## config.mk

```make
export PLATFORM = ihp-sg13g2
export DESIGN_NAME = debounce_edge_flat
export DESIGN_NICKNAME = d
export VERILOG_FILES = /design/src/rtl/debounce_edge_if.sv /design/src/rtl/debounce_edge.sv /design/src/flat_wrapper.sv
export SDC_FILE = /design/constraint.sdc
export NUM_CORES = 1
export LEC_CHECK = 0
export ABC_AREA = 1
export BUFFER_PORTS_ARGS = -buffer_cell sg13g2_buf_4
export CAP_MARGIN = 10
export CORE_AREA = 22 22 85 88
export CTS_BUF_LIST = sg13g2_buf_4
export CTS_CLUSTER_SIZE = 5
export DETAILED_ROUTE_END_ITERATION = 7
export DIE_AREA = 0 0 107 110
export PLACE_DENSITY = 0.62
export SYNTH_ARGS = -nofsm -noshare
export SYNTH_HDL_FRONTEND = slang
export SYNTH_SLANG_ARGS = --single-unit
```

## constraint.sdc

```tcl
create_clock -name clk -period 2.7 [get_ports clk]
set_input_delay 0.405 -clock clk [delete_from_list [all_inputs] [get_ports clk]]
set_output_delay 0.405 -clock clk [all_outputs]
set_load 0.02 [all_outputs]
```

## src/rtl/debounce_edge_if.sv

```systemverilog
// debounce_edge_if
//   Groups the data-path signals of debounce_edge.
//   din  : raw asynchronous level (may bounce)
//   tick : sample-rate enable for the stability counter
//   dout : debounced, registered level
//   rise : one-cycle pulse on dout 0->1
//   fall : one-cycle pulse on dout 1->0
//   master drives din/tick and observes the outputs; slave is the debouncer.
interface debounce_edge_if;
    logic din;
    logic tick;
    logic dout;
    logic rise;
    logic fall;

    modport master (
        output din,
        output tick,
        input  dout,
        input  rise,
        input  fall
    );

    modport slave (
        input  din,
        input  tick,
        output dout,
        output rise,
        output fall
    );
endinterface

```

## src/rtl/debounce_edge.sv

```systemverilog
// debounce_edge
//   Synchronises a raw bouncing level to clk, qualifies it with a stability
//   counter and presents a clean registered level plus rise/fall pulses.
// Ports:
//   clk : rising-edge clock
//   rst : asynchronous, active-high reset
//   io  : debounce_edge_if.slave (din, tick in; dout, rise, fall out)
// Parameter:
//   STABLE : consecutive tick cycles a new level must persist (1..255)
module debounce_edge #(
    parameter int unsigned STABLE = 4
) (
    input  logic             clk,
    input  logic             rst,
    debounce_edge_if.slave   io
);

    typedef enum logic [1:0] {
        ZERO  = 2'd0,
        WAIT1 = 2'd1,
        ONE   = 2'd2,
        WAIT0 = 2'd3
    } state_e;

    localparam logic [7:0] CNT_LAST = 8'(STABLE - 1);

    logic       s1_q;
    logic       s2_q;
    state_e     state_q;
    logic [7:0] cnt_q;
    logic       dout_q;
    logic       rise_q;
    logic       fall_q;

    // Two-flop synchroniser; only s2_q feeds the qualification logic.
    always_ff @(posedge clk or posedge rst) begin
        if (rst) begin
            s1_q <= 1'b0;
            s2_q <= 1'b0;
        end else begin
            s1_q <= io.din;
            s2_q <= s1_q;
        end
    end

    // Bounce detection is evaluated every clock; only the counter waits on tick.
    always_ff @(posedge clk or posedge rst) begin
        if (rst) begin
            state_q <= ZERO;
            cnt_q   <= '0;
            dout_q  <= 1'b0;
            rise_q  <= 1'b0;
            fall_q  <= 1'b0;
        end else begin
            rise_q <= 1'b0;
            fall_q <= 1'b0;
            unique case (state_q)
                ZERO: begin
                    if (s2_q) begin
                        state_q <= WAIT1;
                        cnt_q   <= '0;
                    end
                end
                WAIT1: begin
                    if (!s2_q) begin
                        state_q <= ZERO;
                    end else if (io.tick) begin
                        if (cnt_q == CNT_LAST) begin
                            state_q <= ONE;
                            dout_q  <= 1'b1;
                            rise_q  <= 1'b1;
                        end else begin
                            cnt_q <= cnt_q + 8'd1;
                        end
                    end
                end
                ONE: begin
                    if (!s2_q) begin
                        state_q <= WAIT0;
                        cnt_q   <= '0;
                    end
                end
                WAIT0: begin
                    if (s2_q) begin
                        state_q <= ONE;
                    end else if (io.tick) begin
                        if (cnt_q == CNT_LAST) begin
                            state_q <= ZERO;
                            dout_q  <= 1'b0;
                            fall_q  <= 1'b1;
                        end else begin
                            cnt_q <= cnt_q + 8'd1;
                        end
                    end
                end
                default: begin
                    state_q <= ZERO;
                end
            endcase
        end
    end

    assign io.dout = dout_q;
    assign io.rise = rise_q;
    assign io.fall = fall_q;

endmodule

```

## src/flat_wrapper.sv

```systemverilog
// flat-port wrapper written by rule: the top's interface ports become plain ports
module debounce_edge_flat 
#(
    parameter int unsigned STABLE = 4
)
  (clk, rst, io_din, io_tick, io_dout, io_rise, io_fall);
  debounce_edge_if io_i ();
  input  logic clk;
  input  logic rst;
  input wire logic [$bits(io_i.din)-1:0] io_din;
  input wire logic [$bits(io_i.tick)-1:0] io_tick;
  output wire logic [$bits(io_i.dout)-1:0] io_dout;
  output wire logic [$bits(io_i.rise)-1:0] io_rise;
  output wire logic [$bits(io_i.fall)-1:0] io_fall;
  assign io_i.din = io_din;
  assign io_i.tick = io_tick;
  assign io_dout = io_i.dout;
  assign io_rise = io_i.rise;
  assign io_fall = io_i.fall;
  debounce_edge #(.STABLE(STABLE)) u_core (.clk(clk), .rst(rst), .io(io_i));
endmodule
```

Word level (Yosys, flattened, before mapping)
Index checks and enable logic that the tools add are counted.

storage, ports and cells
  register bits = 15
  output and inout bits = 3
  word-level logic and storage cells = 58

operators by class
  $add $sub $neg = 1
  equal/unequal tests = 16
  multiplexer cells = 29
  reduce and logical (&&, ||, !) cells = 5

operator list
  operator                                             number
  2-to-1 mux 8 bit                                     6
  case mux 8 bit (4 select lines)                      1
  2-to-1 mux 2 bit                                     8
  2-to-1 mux 1 bit                                     12
  adder 8 x 1 -> 8 bit, second input constant          1
  equality test 8 x 2 -> 1 bit, second input constant  1
  != test 2 x 1 -> 1 bit, second input constant        4
  != test 2 bit, second input constant                 4
  case mux 2 bit (4 select lines)                      1
  AND reduction 7 bit                                  1
  != test 3 bit, second input constant                 2
  AND reduction 6 bit                                  1
  equality test 2 bit, second input constant           2
  AND reduction 4 bit                                  1
  != test 3 x 1 -> 1 bit, second input constant        1
  != test 3 x 2 -> 1 bit, second input constant        1
  equality test 2 x 1 -> 1 bit, second input constant  1
  zero test 2 bit                                      1
  case mux 1 bit (2 select lines)                      1
  nonzero test 2 bit                                   1

Longest topological paths before layout
Gate-level depths: netlist of run 1.

  word-level depth = 5
  gate-level depth with buffers = 8

Worst setup path before layout of run 1
OpenSTA, ideal clock, no wires.

  path type = input-to-reg
  start = input port io_tick
  end = register u_core.cnt_q[2]
  arrival = 0.800 ns
  data required time = 2.579 ns
  slack = 1.778 ns
  cell stages on the path = 7
  cells stage by stage = inv_1 -> nor2_1 -> nand2_2 -> nand2_2 -> nand2_2 -> nand2_1 -> nor2_1

between the ends
  longest elaborated chain between the ends = 3
  elaborated cells between the ends (all ways) = 4

ends and longest elaborated chain
  what                                 line                 source
  from (decl)                          flat_wrapper.sv:11   input wire logic [$bits(io_i.tick)-1:0] io_tick;
  2-to-1 mux 8 bit *                   -
  2-to-1 mux 8 bit (on tied branches)  -
  case mux 8 bit (4 select lines) *    -
  to (signal assigned)                 debounce_edge.sv:73  cnt_q <= cnt_q + 8'd1;
  to (signal assigned)                 debounce_edge.sv:92  cnt_q <= cnt_q + 8'd1;
  to (decl)                            debounce_edge.sv:30  logic [7:0] cnt_q;

Mark *: on every way between the ends. The rest lies on a longest branch, timed or not. The select of a mux whose other input is x is not followed.
A chain may end at the register's enable or synchronous reset.

Worst setup path after layout of run 1
  start = register u_core.cnt_q[0]
  end = register u_core.cnt_q[4]

between the ends
  longest elaborated chain between the ends = 5
  elaborated cells between the ends (all ways) = 7

ends and longest elaborated chain
  what                                                                         line                                      source
  adder 8 x 1 -> 8 bit / equality test 8 x 2 -> 1 bit (equally long branches)  -
  2-to-1 mux 8 bit *                                                           debounce_edge.sv:68, debounce_edge.sv:87
  2-to-1 mux 8 bit *                                                           debounce_edge.sv:67                       end else if (io.tick) begin
  2-to-1 mux 8 bit (on tied branches)                                          debounce_edge.sv:84, debounce_edge.sv:65
  case mux 8 bit (4 select lines) *                                            debounce_edge.sv:57                       unique case (state_q)

Marks and branches as above.

==> impl_metrics.json, run 1 <==
{
  "fin_cells": 99,
  "syn-instance-count": 85,
  "cts-buffers-inserted": 5,
  "dpl.cell_count": 93,
  "cts_tree": "built",
  "drt_iter0_drc": 20,
  "crit_chain": "nand2_2 > inv_2 > nand4_1 > nand2_2 > nand2_2 > inv_4 > nand2_1 > o21ai_1",
  "ant_nets": 0,
  "max_freq_mhz": 923,
  "p_comb_share_pct": 20.4,
  "fin_ws_ns": 1.62,
  "multiInputGateArea_um2": 490,
  "synthesis.nets": 89,
  "syn2layout_area_growth_pct": 13.7,
  "hold_ws_ns": 0.198,
  "initial_core_util_pct": 32.5,
  "die_w_um": 107,
  "dp_hpwl_mm": 1.44,
  "grt_pass1_vias": 565,
  "cts.sinks": 15,
  "rsz0062_at_grt": "no",
  "p_clk_share_pct": 19.3,
  "cp.required_ns": 2.75,
  "vias": 564,
  "slowest_delay_ns": 0.22,
  "powerDensity_nw_per_um2": 418,
  "p_int_w": 0.000468,
  "layout-drive-gt1-share_pct": 21.2,
  "hold_buffers": 0,
  "cts_buffer_depth": 2,
  "endpoint_kind": "flip-flop",
  "io_pins": 7,
  "ys_seq_area_share_pct": 55.9,
  "crit_path_frequent_cell": "nand2_2",
  "clkLatencyLatePin_ns": 0.18,
  "final_common_cell": "nand2_1",
  "power_leakage_nw": 164,
  "synth_area_um2": 1310,
  "power_frac_seq_pct": 60.3,
  "yosysWarnings": 1,
  "power.switching_w": 0.000156,
  "criticalPathCategory": "flip-flop to flip-flop",
  "wl_per_cell_um": 18.5,
  "fin_crit_sh_pct": 40.1,
  "clkTransAtPathRegs_ns": 0.04,
  "p_total_w": 0.000625,
  "ys_seq_elements": 15,
  "taps": 0,
  "diodes": 0,
  "htree_levels": 2,
  "slowest_stage": "dfrbpq_1",
  "grt_first_pass_wirelength_mm": 3.12,
  "avgSynthCellArea_um2": 15.5,
  "setup_viol": 0,
  "rows": 17,
  "vias_per_cell": 5.70,
  "min_period_ns": 1.08,
  "grt_max_degree": 9,
  "drt_wl_total_mm": 1.83,
  "cts_setup_buffers": 0,
  "worst_pin_slew_ns": 0.194,
  "place_ws_ns": 1.56,
  "maxSlewViolCount": 0,
  "start_kind": "flip-flop",
  "dieHeight_um": 110,
  "synth_cell_types": 16,
  "finalSetupTns_ns": 0,
  "core_area_um2": 4040,
  "final_nets": 104,
  "cp_max_fo": 8,
  "gr-total-overflow": 0,
  "most-common-layout-cells": "nand2_1, dfrbpq_1, inv_1",
  "drtPass1Iterations": 3,
  "cts_resized": 0,
  "antenna_found_initial": 0,
  "grt_use_total_pct": 2.59,
  "fill_cells": 270,
  "remaining_drc_errors": 0,
  "numPortBuffers": 6,
  "drv_cap": 0,
  "drv_fanout": 0,
  "finalHoldViolCount": 0,
  "ctsRootBufferMaster": "buf_4",
  "finClkSkew_ns": 0.00590,
  "die_area_um2": 11800,
  "regArea_um2": 735,
  "slew_headroom_pct": 92.3,
  "place_congestion": 0.474,
  "status": "finished clean",
  "swShare_pct": 25.0,
  "irDropWorstVdd_uv": 1970,
  "worstPathArrival_ns": 1.13,
  "hp-class": "flip-flop to flip-flop"
}
-- cells by family (layout without fill, tap and decap cells) --
kind of cell	count (synthesis)	in the layout	share of synthesized area [%]
buf+inv	15	29	6.77
simple gates	44	44	29.3
flops	15	15	55.9
xor+xnor	1	1	1.10
compound gates	10	10	6.91
-- per-layer routing --
metal	global-route usage, %	up-vias	wire length [µm]
Metal1	-	310	-
Metal2	6.17	254	967
Metal3	4.36	0	862
Metal4	0	0	0
Metal5	0	-	0
-- final cells by class --
class / instances / area share [%]
sequential: 15 / 49.2
multi-input combinational: 55 / 32.8
timing repair buffer: 8 / 6.80
inverter: 15 / 5.95
clock buffer: 5 / 4.86
clock inverter: 1 / 0.365
-- critical path: cells and delay by family, from the launching register on --
kind,cells,cell delay (ns)
and+or+nand+nor,5,0.58
AOI/OAI and AO/OA,1,0.04
buffers and inverters,2,0.11
DFF,1,0.22
-- cell usage after synthesis (all sizes together) --
cell type	number	share of area, %
nor2	8	4.4
nand2b	1	0.69
a21oi	5	3.5
nor3	3	3.2
xnor2	1	1.1
inv	15	6.8
dfrbpq	15	56
nand2	24	15
nand4	2	1.7
nand3	5	3.5
nand3b	1	0.97
o21ai	5	3.5
-- path summary, 6_finish.rpt --
check                      cells past startpoint              end  slack [ns]            start
hold reg to reg                                0      u_core.s2_q        0.20      u_core.s1_q
min in group asynchronous                      2      u_core.s1_q        0.51              rst
hold / removal                                 0      u_core.s2_q        0.20      u_core.s1_q
setup reg to reg                               8  u_core.cnt_q[4]        1.62  u_core.cnt_q[0]
setup / recovery                               8  u_core.cnt_q[4]        1.62  u_core.cnt_q[0]
max in group asynchronous                      4   u_core.io.fall        1.77              rst
-- sequential cells by signal (all words and copies together) (netlist names) --
signal and cells:
u_core.state_q 2, u_core.s1_q 1, u_core.cnt_q 8, u_core.io.fall 1, u_core.s2_q 1, u_core.io.rise 1, u_core.io.dout 1
-- power groups by stage --
| stage | clock network, W | registers, W | logic, W |
|---|---|---|---|
| CTS | 0.000123 | 0.000377 | 0.000130 |
| finish | 0.000121 | 0.000376 | 0.000128 |
| global placement | 0 | 0.000381 | 0.000128 |
| global route | 0.000132 | 0.000379 | 0.000147 |
| floorplan | 0 | 0.000379 | 0.0000939 |
| detailed placement | 0 | 0.000380 | 0.000130 |
-- through the flow --
step | utilization [%] | instance area [µm²]
global route | 37.0 | 1490
finish | 37.0 | 1490
detailed placement | 35.0 | 1420
floorplan | - | 1310
CTS | 37.0 | 1490
global placement | 35.0 | 1420
(Power assumes the default switching activity.)
==> run 2, diff against run 1 <==
--- a/config.mk
+++ b/config.mk
@@ -13,7 +13,7 @@
 export CTS_CLUSTER_SIZE = 5
 export DETAILED_ROUTE_END_ITERATION = 7
 export DIE_AREA = 0 0 107 110
-export PLACE_DENSITY = 0.62
+export PLACE_DENSITY = 0.64
 export SYNTH_ARGS = -nofsm -noshare
 export SYNTH_HDL_FRONTEND = slang
 export SYNTH_SLANG_ARGS = --single-unit
==> constraint.sdc (replaced) <==
create_clock -name clk -period 0.9 [get_ports clk]
set_input_delay 0.135 -clock clk [delete_from_list [all_inputs] [get_ports clk]]
set_output_delay 0.135 -clock clk [all_outputs]
set_load 0.02 [all_outputs]
==> impl_metrics.json, run 2 (synthesized netlist as in run 1, its figures left out) <==
{
  "fin_crit_sh_pct": 112,
  "clkLatencyLatePin_ns": 0.18,
  "criticalPathCategory": "flip-flop to flip-flop",
  "taps": 0,
  "vias": 672,
  "fin_ws_ns": -0.110,
  "irDropWorstVdd_uv": 10100,
  "crit_chain": "nand2_2 > nor3_2 > buf_1 > nand4_1 > nand2_1 > nand3_1 > nand2_1",
  "htree_levels": 2,
  "dieHeight_um": 110,
  "vias_per_cell": 5.13,
  "cts_tree": "built",
  "die_area_um2": 11800,
  "ctsRootBufferMaster": "buf_4",
  "drt_iter0_drc": 43,
  "clkTransAtPathRegs_ns": 0.04,
  "final_core_util_pct": 43.6,
  "numPortBuffers": 6,
  "max_freq_mhz": 990,
  "ant_nets": 0,
  "endpoint_kind": "flip-flop",
  "critPathBufInv": 1,
  "regArea_um2": 738,
  "most-common-layout-cells": "buf_1, inv_1, dfrbpq_1",
  "finalSetupTns_ns": -0.892,
  "worst_pin_slew_ns": 0.223,
  "rows": 17,
  "rsz0062_at_grt": "yes",
  "dpl.cell_count": 111,
  "final_nets": 134,
  "cp_max_fo": 5,
  "maxSlewViolCount": 0,
  "crit_family": "simple AND/OR/NAND/NOR gates",
  "slowest_stage": "nor3_2",
  "cp.required_ns": 0.97,
  "setup_viol": 13,
  "die_w_um": 107,
  "drt_wl_total_mm": 2.38,
  "largest_reg_flops": 8,
  "syn2layout_area_growth_pct": 34.1,
  "finClkSkew_ns": 0.00547,
  "top_regs": "u_core.cnt_q: 8 flops, u_core.state_q: 2 flops",
  "remaining_drc_errors": 0,
  "hp-class": "input pin to flip-flop",
  "violations": "setup timing",
  "cts_buffer_depth": 2,
  "wl_per_cell_um": 18.1,
  "cts-buffers-inserted": 5,
  "io_pins": 7,
  "slew_headroom_pct": 91.1,
  "finalHoldViolCount": 0,
  "power_leakage_nw": 149,
  "place_congestion": 0.475,
  "powerDensity_nw_per_um2": 1190,
  "grt_first_pass_wirelength_mm": 3.79,
  "drv_cap": 0,
  "antenna_found_initial": 0,
  "hold_buffers": 0,
  "p_total_w": 0.00209,
  "gr-total-overflow": 0,
  "regMostFlops": "u_core.cnt_q",
  "slowest_delay_ns": 0.22,
  "fin_cells": 131,
  "initial_core_util_pct": 32.5,
  "diodes": 0,
  "grt_pass1_vias": 667,
  "start_kind": "flip-flop",
  "grt_use_total_pct": 3.08,
  "dp_hpwl_mm": 1.56,
  "drv_fanout": 0,
  "cts.sinks": 15,
  "core_area_um2": 4040,
  "status": "complete, but fails checks",
  "crit_path_frequent_cell": "nand2_1",
  "min_period_ns": 1.01,
  "worstPathArrival_ns": 1.08,
  "fill_cells": 260,
  "layout-drive-gt1-share_pct": 25.2,
  "drtPass1Iterations": 4,
  "grt_max_degree": 9,
  "multiInputGateArea_um2": 524,
  "final_common_cell": "buf_1"
}
run 2: final timing paths:
check	start	to	slack [ns]	depth (start not counted)
min in group asynchronous	rst	u_core.s1_q	0.17	2
worst max-delay path	u_core.cnt_q[0]	u_core.cnt_q[7]	-0.11	7
worst min-delay path	io_din	u_core.s1_q	0.04	1
worst min register to register	u_core.s1_q	u_core.s2_q	0.20	0
worst max register to register	u_core.cnt_q[0]	u_core.cnt_q[7]	-0.11	7
max in group asynchronous	rst	u_core.cnt_q[7]	0.47	3
run 2: layout make-up:
| class | count | share of cell area [%] |
|---|---|---|
| Sequential cell | 15 | 41.9 |
| Multi-Input combinational cell | 55 | 29.8 |
| Timing Repair Buffer | 38 | 18.2 |
| Inverter | 15 | 5.05 |
| Clock buffer | 5 | 4.12 |
| Clock inverter | 3 | 0.927 |
run 2: metrics by stage:
step | setup slack, ns | hold slack (ns) | cell area, µm²
6_report | -0.110 | 0.0375 | 1760
3_3_place_gp | -0.0377 | 0.186 | 1550
2_1_floorplan | 0.0119 | 0.167 | 1320
4_1_cts | -0.0740 | 0.0312 | 1690
5_1_grt | -0.180 | 0.0199 | 1760
3_5_place_dp | -0.0687 | 0.186 | 1550
run 2: timing repair:
item	CTS	global route
setup buffers	6	8
gates resized for setup	4	6
pin swaps	4	8
setup endpoints to repair	13	13
run 2: where the power goes:
part	switching, W	total, W	internal, W
Sequential	0.0000439	0.00112	0.00108
Clock	0.000167	0.000381	0.000213
Combinational	0.000355	0.000588	0.000234
Total	0.000566	0.00209	0.00153
run 2: routing by layer:
metal	up-vias	track usage (%)	wire length, µm
Metal1	369	-	-
Metal2	295	7.97	1350
Metal3	8	4.71	991
Metal4	0	0	36
Metal5	-	0	0
